$ cat src/rtl/cdb_issue_scheduler.sv
// cdb_issue_scheduler
//   Books common-data-bus slots for the fast issue queues, the pipelined multiplier
//   and the divider so that at most one result reaches the CDB in any cycle.
//   resv[k] = 1 means the CDB is already taken k+1 cycles from now; tag[k] records
//   the owner of that booking. Fast queues are arbitrated round-robin.
//   Optional feature macro: ISS_PERF_CNT_EN adds the Iss_StallCnt output, which counts
//   cycles where a fast queue was ready but lost its slot to a booking.
//   Handshake: each *_Rdy input is a level request held by the issuing queue; the matching
//   Iss_* grant is combinational in the same cycle, and the issue completes on the next
//   rising clk edge. A grant is never raised without its Rdy.
module cdb_issue_scheduler #(
  parameter int NUM_FAST = 2,
  parameter int MUL_LAT  = 4,
  parameter int DIV_LAT  = 7
) (
  input  logic                clk,
  input  logic                resetb,
  input  logic [NUM_FAST-1:0] IssFast_Rdy,
  input  logic                IssMul_Rdy,
  input  logic                IssDiv_Rdy,
  input  logic                Div_ExeRdy,
  output logic [NUM_FAST-1:0] Iss_Fast,
  output logic                Iss_Mul,
  output logic                Iss_Div,
`ifdef ISS_PERF_CNT_EN
  output logic [15:0]         Iss_StallCnt,
`endif
  output logic [1:0]          Cdb_Owner
);

  localparam int RRW = (NUM_FAST > 1) ? $clog2(NUM_FAST) : 1;

  localparam logic [1:0] OWN_NONE = 2'd0;
  localparam logic [1:0] OWN_FAST = 2'd1;
  localparam logic [1:0] OWN_MUL  = 2'd2;
  localparam logic [1:0] OWN_DIV  = 2'd3;

  logic [DIV_LAT-1:0] resv;
  logic [DIV_LAT-1:0] resv_nxt;
  logic [1:0]         tag     [DIV_LAT];
  logic [1:0]         tag_nxt [DIV_LAT];
  logic [RRW-1:0]     rr_ptr;
  logic [RRW-1:0]     rr_nxt;
  logic [1:0]         own_q;
  logic [1:0]         own_nxt;
  logic               fast_any;

  // Mul and div look at different slots, so they never compete with each other.
  assign Iss_Div = resetb & IssDiv_Rdy & Div_ExeRdy & ~resv[DIV_LAT-1];
  assign Iss_Mul = resetb & IssMul_Rdy & ~resv[MUL_LAT-1];

  // Round-robin pick among fast queues, scanning upward from rr_ptr with wrap-around.
  always_comb begin
    Iss_Fast = '0;
    rr_nxt   = rr_ptr;
    fast_any = 1'b0;
    if (resetb && !resv[0]) begin
      for (int i = 0; i < NUM_FAST; i++) begin
        for (int j = 0; j < NUM_FAST; j++) begin
          if (!fast_any && IssFast_Rdy[j] && (((int'(rr_ptr) + i) % NUM_FAST) == j)) begin
            fast_any    = 1'b1;
            Iss_Fast[j] = 1'b1;
            rr_nxt      = RRW'((j + 1) % NUM_FAST);
          end
        end
      end
    end
  end

  // Advance the reservation window by one slot and add this cycle's new bookings.
  always_comb begin
    resv_nxt = resv >> 1;
    for (int k = 0; k < DIV_LAT - 1; k++) begin
      tag_nxt[k] = tag[k+1];
    end
    tag_nxt[DIV_LAT-1] = OWN_NONE;
    if (Iss_Div) begin
      resv_nxt[DIV_LAT-2] = 1'b1;
      tag_nxt[DIV_LAT-2]  = OWN_DIV;
    end
    if (Iss_Mul) begin
      resv_nxt[MUL_LAT-2] = 1'b1;
      tag_nxt[MUL_LAT-2]  = OWN_MUL;
    end
    // A fast issue only happens when slot 0 is free, so the two cases are exclusive.
    own_nxt = fast_any ? OWN_FAST : (resv[0] ? tag[0] : OWN_NONE);
  end

  // Scheduler state registers; reset drops every outstanding booking.
  always_ff @(posedge clk or negedge resetb) begin
    if (!resetb) begin
      resv   <= '0;
      rr_ptr <= '0;
      own_q  <= OWN_NONE;
      for (int k = 0; k < DIV_LAT; k++) begin
        tag[k] <= OWN_NONE;
      end
    end else begin
      resv   <= resv_nxt;
      rr_ptr <= rr_nxt;
      own_q  <= own_nxt;
      for (int k = 0; k < DIV_LAT; k++) begin
        tag[k] <= tag_nxt[k];
      end
    end
  end

  assign Cdb_Owner = own_q;

`ifdef ISS_PERF_CNT_EN
  logic [15:0] stall_cnt;

  // Saturating count of cycles where a ready fast queue was blocked by a booked slot.
  always_ff @(posedge clk or negedge resetb) begin
    if (!resetb) begin
      stall_cnt <= '0;
    end else if ((|IssFast_Rdy) && resv[0] && (stall_cnt != 16'hFFFF)) begin
      stall_cnt <= stall_cnt + 16'd1;
    end
  end

  assign Iss_StallCnt = stall_cnt;
`endif

endmodule

$ cat config.mk
export PLATFORM = ihp-sg13g2
export DESIGN_NAME = cdb_issue_scheduler
export DESIGN_NICKNAME = d
export VERILOG_FILES = /design/src/rtl/cdb_issue_scheduler.sv
export SDC_FILE = /design/constraint.sdc
export NUM_CORES = 1
export LEC_CHECK = 0
export CORE_AREA = 24 24 87 90
export CTS_BUF_LIST = sg13g2_buf_8
export DETAILED_ROUTE_END_ITERATION = 12
export DIE_AREA = 0 0 111 114
export DONT_BUFFER_PORTS = 1
export GPL_TIMING_DRIVEN = 0
export PLACE_DENSITY = 0.36
export SYNTH_ARGS = -nofsm -noshare
export SYNTH_HDL_FRONTEND = slang
export SYNTH_SLANG_ARGS = --single-unit
$ cat constraint.sdc
create_clock -name clk -period 0.8 [get_ports clk]
set_clock_uncertainty 0.1 [all_clocks]
set_input_delay 0.04 -clock clk [delete_from_list [all_inputs] [get_ports clk]]
set_output_delay 0.04 -clock clk [all_outputs]
set_load 0.005 [all_outputs]
==> impl_metrics.yaml, run 1 <==
sta:
  drv_fanout: 0
  fmax_mhz: 1330
  rsz0062_at_grt: "false"
  min_period_ns: 0.749
  slew_viol_final: 0
  relSlewSlack: 0.960
  finalHoldViolations: 15
  tightest_slew_ns: 0.100
  setup_viol: 0
  fin_setup_tns_ns: 0
  period_share: 0.937
  holdWs_ns: -0.0887
floorplan:
  core_um2: 3800
  chipWidth_um: 111
  initial_core_util: 0.192
  n_tap_cell: 0
  die_height_um: 114
  ioPinCount: 13
  die-area_um2: 12700
  placementRows: 16
grt:
  grt_use_total: 0.0146
  grt_pass1_vias: 236
  grt-ovfl-total: 0
  grt_max_degree: 18
  grt_pass1_wl_mm: 1.74
  antenna_found_initial: 0
worst_setup_path:
  crit_type: "in -> out"
  r2r_setup_slack_ns: 0.11
  cp-start-kind: "input port"
  crit_path_max_fanout: 3
  cp.required_ns: 0.66
  r2r_start: "resv[0]"
  crit_start: "IssFast_Rdy[0]"
  cp.arrival_ns: 0.61
  worstSetupEndpointType: "output pin"
place:
  gp_congestion: 0.518
  dpl.hpwl_um: 836
  placed_cells: 27
  io_buffers: 0
cts:
  cts_resized: 0
  numCtsBuffers: 3
  clk_pin_slew_ns: 0.03
  clk_latency_ns: 0.12
  clockBufferDepth: 2
  cts.sinks: 12
  postCtsSetupRepairBufs: 0
  htree_levels: 1
  cts_tree: "done"
  root_buffer: "buf_8"
pwr:
  power.density_nw_per_um2: 1510
  p_leak_nw: 188
  irDropWorstVdd_v: 0.00392
  combinationalPowerShare: 0.037
  share_seq_of_total_power: 0.654
  intPower_mw: 1.17
  switching_share: 0.125
  clkPwrFrac: 0.309
  p_total_mw: 1.33
  power.switching_mw: 0.166
synth:
  synth_cell_type_count: 11
  netlist_area_um2: 729
  synth-seq-cells: 12
  synth.area.top_cells: "dfrbpq_1 81%, and3_1 3.5%, nand2b_1 2.5%"
  synth_top_area_share: 0.806
  syn_avg_cell_area_um2: 27.0
  synth_nets: 34
  yosysTopAreaCell: "dfrbpq_1"
  yosysWarnings: 1
  syn_inst: 27
  yosysSeqAreaShare: 0.806
finish:
  syn_to_final_growth_pct: 20.9
  multi_input_area_um2: 136
  fill_cells: 262
  antennaDiodeCount: 0
  post_route_cells_drive_above_1_share: 0.114
  fin_nets: 44
  final_util: 0.232
  fin_cells: 35
  ff_latch_area_um2: 588
routing:
  drtPass1Iterations: 2
  route.detailed.drc: 0
  wl_metal3_um: 640
  drt_iter0_drc: 20
  via_count: 217
  antenna_left: 0
  post_drt_wl_per_cell_um: 31.2
  viasPerCell: 6.20
  wl_metal4_um: 0
  drt-metal2-wl_um: 452
  routed_wl_mm: 1.09
status:
  violations: "hold timing"
  status: "finished with violations"
min_path:
  worstHoldPathType: "in -> async"
job:
  cap_violations: 0
Yosys cell counts (all sizes together):
cell / n
nand2: 2
o21ai: 2
and2: 1
a22oi: 1
dfrbpq: 12
nand2b: 2
and3: 2
nand3b: 1
nor2b: 1
nor2: 2
inv: 1
flip-flops by register name, indices dropped and copies added, names as in the netlist:
register	count
rr_ptr	1
Cdb_Owner	2
resv	2
tag	7
repair_timing:
item / 4_1_cts / 5_1_grt
endpoints found under the setup margin: 0 / 0
hold buffers: 4 / 1
endpoints found under the hold margin: 16 / 15
layout make-up:
type,instances,share of cell area
sequential,12,0.667
multi-input combinational,14,0.154
timing repair buffer,5,0.0926
clock buffer,3,0.0802
inverter,1,0.00617
stage by stage:
step	instance area, um2	setup WS (ns)	hold WS (ns)
after floorplan	729	0.189	0.0370
after global placement	729	0.161	0.0452
after detailed placement	729	0.123	0.0441
after CTS	865	0.0290	-0.0878
after global routing	882	0.00564	-0.0934
final	882	0.0508	-0.0887
power by group through the flow:
stage | Combinational, mW | Clock, mW | Sequential (mW)
2_1_floorplan | 0.0281 | 0 | 0.874
3_3_place_gp | 0.0318 | 0 | 0.877
3_5_place_dp | 0.0351 | 0 | 0.880
4_1_cts | 0.0477 | 0.421 | 0.873
5_1_grt | 0.0573 | 0.443 | 0.878
6_report | 0.0494 | 0.412 | 0.873
cells by family after synthesis:
kind of cell / after synthesis / share of synthesized area
buf+inv: 1 / 0.00746
compound gates: 3 / 0.0398
simple gates: 11 / 0.147
flops: 12 / 0.806
critical path, stage by stage:
cell and delay (ns):
dlygate4sd3_1 0.35, nand3b_1 0.11, nor2_1 0.11
worst paths after layout:
check	end	depth (start not counted)
setup / recovery	Iss_Fast[0]	3
hold / removal	tag[11]	0
setup reg to reg	rr_ptr	2
hold reg to reg	tag[11]	0
max in group asynchronous	tag[6]	0
min in group clk	tag[2]	1
layer usage:
layer / part of all wire / GRT usage
Metal2: 0.41 / 0.0270
Metal4: 0 / 0
Metal5: 0 / 0
Metal3: 0.59 / 0.0307
cells in the final DEF (no fill, tap or decap):
master         netlist  final
dfrbpq_1            12     12
dlygate4sd3_1        0      5
buf_8                0      3
o21ai_1              2      2
nand2_1              2      2
nand2b_1             2      2
and3_1               2      2
nor2_1               2      2
and2_1               1      1
nand3b_1             1      1
nor2b_2              1      1
inv_1                1      1
a22oi_1              1      1
Power figures use the tool's default switching activity.
==> run 2: changes to the inputs <==
--- a/config.mk
+++ b/config.mk
@@ -5,13 +5,13 @@
 export SDC_FILE = /design/constraint.sdc
 export NUM_CORES = 1
 export LEC_CHECK = 0
+export BUFFER_PORTS_ARGS = -buffer_cell sg13g2_buf_2
 export CORE_AREA = 24 24 87 90
 export CTS_BUF_LIST = sg13g2_buf_8
 export DETAILED_ROUTE_END_ITERATION = 12
 export DIE_AREA = 0 0 111 114
-export DONT_BUFFER_PORTS = 1
 export GPL_TIMING_DRIVEN = 0
-export PLACE_DENSITY = 0.36
+export PLACE_DENSITY = 0.41
 export SYNTH_ARGS = -nofsm -noshare
 export SYNTH_HDL_FRONTEND = slang
 export SYNTH_SLANG_ARGS = --single-unit
==> impl_metrics.yaml, run 2 (synthesis gave the netlist of run 1 again) <==
worst_setup_path:
  cp-start-kind: "flop"
  cp.required_ns: 0.66
  crit_path_max_fanout: 5
  worstSetupEndpointType: "output pin"
  crit_type: "reg -> out"
  cp.arrival_ns: 0.60
sta:
  setup_viol: 0
  relSlewSlack: 0.920
  finalHoldViolations: 1
  tightest_slew_ns: 0.201
  fmax_mhz: 1350
  period_share: 0.925
  fin_setup_tns_ns: 0
  rsz0062_at_grt: "false"
  min_period_ns: 0.740
  drv_fanout: 0
  slew_viol_final: 0
  holdWs_ns: -0.0137
pwr:
  p_total_mw: 1.35
  irDropWorstVdd_v: 0.00924
  power.density_nw_per_um2: 1420
  p_leak_nw: 183
routing:
  viasPerCell: 5.46
  routed_wl_mm: 1.14
  drtPass1Iterations: 2
  antenna_left: 0
  post_drt_wl_per_cell_um: 24.8
  via_count: 251
  route.detailed.drc: 0
  drt_iter0_drc: 17
finish:
  final_util: 0.250
  ff_latch_area_um2: 590
  mostFrequentLayoutCells: "13 x buf_2, 11 x dfrbpq_1, 3 x buf_8"
  post_route_cells_drive_above_1_share: 0.391
  syn_to_final_growth_pct: 30.3
  antennaDiodeCount: 0
  largest_register: "tag"
  design_area_um2: 951
  mostFrequentLayoutCell: "buf_2"
  fin_nets: 55
  fill_cells: 269
  multi_input_area_um2: 136
  largest_reg_flops: 7
grt:
  grt_pass1_wl_mm: 1.79
  metal2_usage: 0.0235
  antenna_found_initial: 0
  globalRoute.busiestLayer: "Metal3"
  grtUsagemetal3: 0.0315
  grt_pass1_vias: 263
  grt_max_degree: 9
  use_metal4: 0
  grt_use_total: 0.0141
  grt-ovfl-total: 0
floorplan:
  initial_core_util: 0.192
  die-area_um2: 12700
  ioPinCount: 13
  die_height_um: 114
  placementRows: 16
  n_tap_cell: 0
  core_um2: 3800
  chipWidth_um: 111
cts:
  cts_hold_buffers: 1
  clockBufferDepth: 2
  root_buffer: "buf_8"
  clk_latency_ns: 0.12
  cts.sinks: 12
  htree_levels: 1
  cts_tree: "done"
  clk_pin_slew_ns: 0.03
  numCtsBuffers: 3
place:
  io_buffers: 12
  placed_cell_area_um2: 853
  gp_congestion: 0.528
min_path:
  worstHoldPathType: "in -> reg"
status:
  violations: "hold timing"
  status: "finished with violations"
job:
  cap_violations: 0
[run 2: cell types whose count changed in the layout (fill, tap and decap cells not counted)]
cell,delta
buf_1,+2
buf_2,+13
dfrbpq_1,-1
dfrbpq_2,+1
dlygate4sd3_1,-4
[run 2: worst paths after layout]
path	startpoint	end	slack (ns)	cells after the start
hold reg to reg	tag[10]	tag[12]	0.09	0
max in group asynchronous	resetb	tag[6]	0.22	2
min in group asynchronous	resetb	resv[0]	0.13	2
setup reg to reg	resv[0]	rr_ptr	0.10	3
setup / recovery	resv[0]	Iss_Fast[0]	0.06	3
hold / removal	IssDiv_Rdy	tag[2]	-0.01	2
[run 2: per-layer routing]
metal / share of wire / vias to the layer above / wire length, um
Metal5: 0 / - / 0
Metal4: 0 / 0 / 0
Metal3: 0.60 / 0 / 686
Metal1: - / 138 / -
Metal2: 0.40 / 113 / 457
[run 2: cell type report]
cell class,count,share of cell area
flip-flops and latches,12,0.620
inverters,1,0.00573
clock buffers,3,0.0744
multi-input cells,14,0.143
repair buffers,16,0.156
[run 2: critical path, stage by stage (launching register included)]
cell and delay, ns:
dfrbpq_2 0.19, nand3b_1 0.12, nor2_1 0.07, buf_2 0.09
[run 2: stage by stage]
stage / instances / setup slack (ns)
floorplan: 27 / 0.189
global placement: 39 / 0.0433
detailed placement: 41 / -0.00104
CTS: 45 / 0.0310
global route: 46 / 0.0146
finish: 46 / 0.0602
[run 2: power by group]
part	internal (mW)	switching, mW
clock network	0.276	0.130
registers	0.860	0.0105
logic	0.0402	0.0312
[run 2: what timing repair did]
item / in CTS / in global routing
resized for setup: 1 / 1
setup buffers: 0 / 1
endpoints found under the setup margin: 1 / 1
endpoints found under the hold margin: 3 / 1
==> run 3: changes to the inputs <==
--- a/config.mk
+++ b/config.mk
@@ -12,6 +12,7 @@
 export DIE_AREA = 0 0 111 114
 export GPL_TIMING_DRIVEN = 0
 export PLACE_DENSITY = 0.41
+export RECOVER_POWER = 100
 export SYNTH_ARGS = -nofsm -noshare
 export SYNTH_HDL_FRONTEND = slang
 export SYNTH_SLANG_ARGS = --single-unit
==> impl_metrics.yaml, run 3 (synthesis gave the netlist of run 1 again) <==
worst_setup_path:
  crit_path_max_fanout: 5
  cp.arrival_ns: 0.60
  cp.required_ns: 0.66
  worstSetupEndpointType: "output pin"
  crit_type: "reg -> out"
  cp-start-kind: "flop"
sta:
  finalHoldViolations: 1
  relSlewSlack: 0.920
  fin_setup_tns_ns: 0
  setup_viol: 0
  holdWs_ns: -0.0141
  min_period_ns: 0.739
  slew_viol_final: 0
  fmax_mhz: 1350
  tightest_slew_ns: 0.201
  rsz0062_at_grt: "false"
  drv_fanout: 0
  period_share: 0.924
job:
  cap_violations: 0
pwr:
  p_leak_nw: 182
  power.density_nw_per_um2: 1430
  switching_share: 0.128
  p_total_mw: 1.34
  power.switching_mw: 0.171
  intPower_mw: 1.17
  combinationalPowerShare: 0.050
  clkPwrFrac: 0.302
  irDropWorstVdd_v: 0.00899
  share_seq_of_total_power: 0.648
cts:
  clockBufferDepth: 2
  htree_levels: 1
  clk_latency_ns: 0.12
  cts.sinks: 12
  clk_pin_slew_ns: 0.03
  root_buffer: "buf_8"
  numCtsBuffers: 3
  cts_tree: "done"
  cts_hold_buffers: 1
finish:
  mostFrequentLayoutCell: "dfrbpq_1"
  largest_reg_flops: 7
  design_area_um2: 938
  syn_to_final_growth_pct: 28.6
  post_route_cells_drive_above_1_share: 0.239
  antennaDiodeCount: 0
  mostFrequentLayoutCells: "11 x dfrbpq_1, 9 x buf_1, 6 x buf_2"
  largest_register: "tag"
  fin_cells: 46
  fin_nets: 55
floorplan:
  die_height_um: 114
  die-area_um2: 12700
  placementRows: 16
  initial_core_util: 0.192
  chipWidth_um: 111
  ioPinCount: 13
  n_tap_cell: 0
  core_um2: 3800
grt:
  grt_pass1_vias: 263
  grt-ovfl-total: 0
  antenna_found_initial: 0
  grt_use_total: 0.0141
  grt_pass1_wl_mm: 1.79
  grt_max_degree: 9
place:
  io_buffers: 12
  placed_cell_area_um2: 853
  gp_congestion: 0.528
  placed_cells: 41
min_path:
  worstHoldPathType: "in -> reg"
status:
  violations: "hold timing"
  status: "finished with violations"
routing:
  wl_metal4_um: 5
  post_drt_wl_per_cell_um: 24.8
  wl_metal3_um: 684
  drt-metal2-wl_um: 453
  route.detailed.drc: 0
  via_count: 255
  drtPass1Iterations: 2
  drt_iter0_drc: 16
  viasPerCell: 5.54
  antenna_left: 0
  routed_wl_mm: 1.14
[run 3: path summary, 6_finish.rpt]
| path | startpoint | to | slack (ns) | depth (start not counted) |
|---|---|---|---|---|
| setup / recovery | resv[0] | Iss_Fast[0] | 0.06 | 3 |
| hold / removal | IssDiv_Rdy | tag[2] | -0.01 | 2 |
| setup reg to reg | resv[0] | rr_ptr | 0.11 | 3 |
| hold reg to reg | tag[10] | tag[12] | 0.09 | 0 |
| max in group asynchronous | resetb | tag[6] | 0.20 | 2 |
| min in group asynchronous | resetb | resv[0] | 0.15 | 2 |
[run 3: what timing repair did]
action,in CTS,in global routing
hold endpoints to repair,3,1
setup buffers,0,1
resized for setup,1,1
gates cloned,0,0
setup endpoints to repair,1,1
[run 3: layout make-up]
| type | count | area [um2] |
|---|---|---|
| multi-input cells | 14 | 136 |
| fillers | 272 | 2860 |
| inverters | 1 | 5.44 |
| repair buffers | 16 | 136 |
| flip-flops and latches | 12 | 590 |
| clock buffers | 3 | 70.8 |
[run 3: worst max-delay path, cell delays in order (launching register included)]
cell and delay, ns:
dfrbpq_2 0.19, nand3b_1 0.12, nor2_1 0.07, buf_1 0.09
[run 3: layer usage]
metal | part of all wire | track usage
Metal4 | 0.0044 | 0
Metal5 | 0 | 0
Metal3 | 0.60 | 0.0315
Metal2 | 0.40 | 0.0235
[run 3: stage by stage]
step,setup WS [ns],util
after floorplan,0.189,-
after global placement,0.0433,0.220
after detailed placement,-0.00104,0.224
after CTS,0.0310,0.248
after global routing,0.00988,0.247
final,0.0609,0.247
[run 3: power groups by stage]
stage	clock, mW	sequential (mW)	combinational, mW
floorplan	0	0.874	0.0281
global placement	0	0.876	0.0656
detailed placement	0	0.876	0.0675
CTS	0.417	0.870	0.0712
global route	0.434	0.873	0.0773
finish	0.406	0.870	0.0669
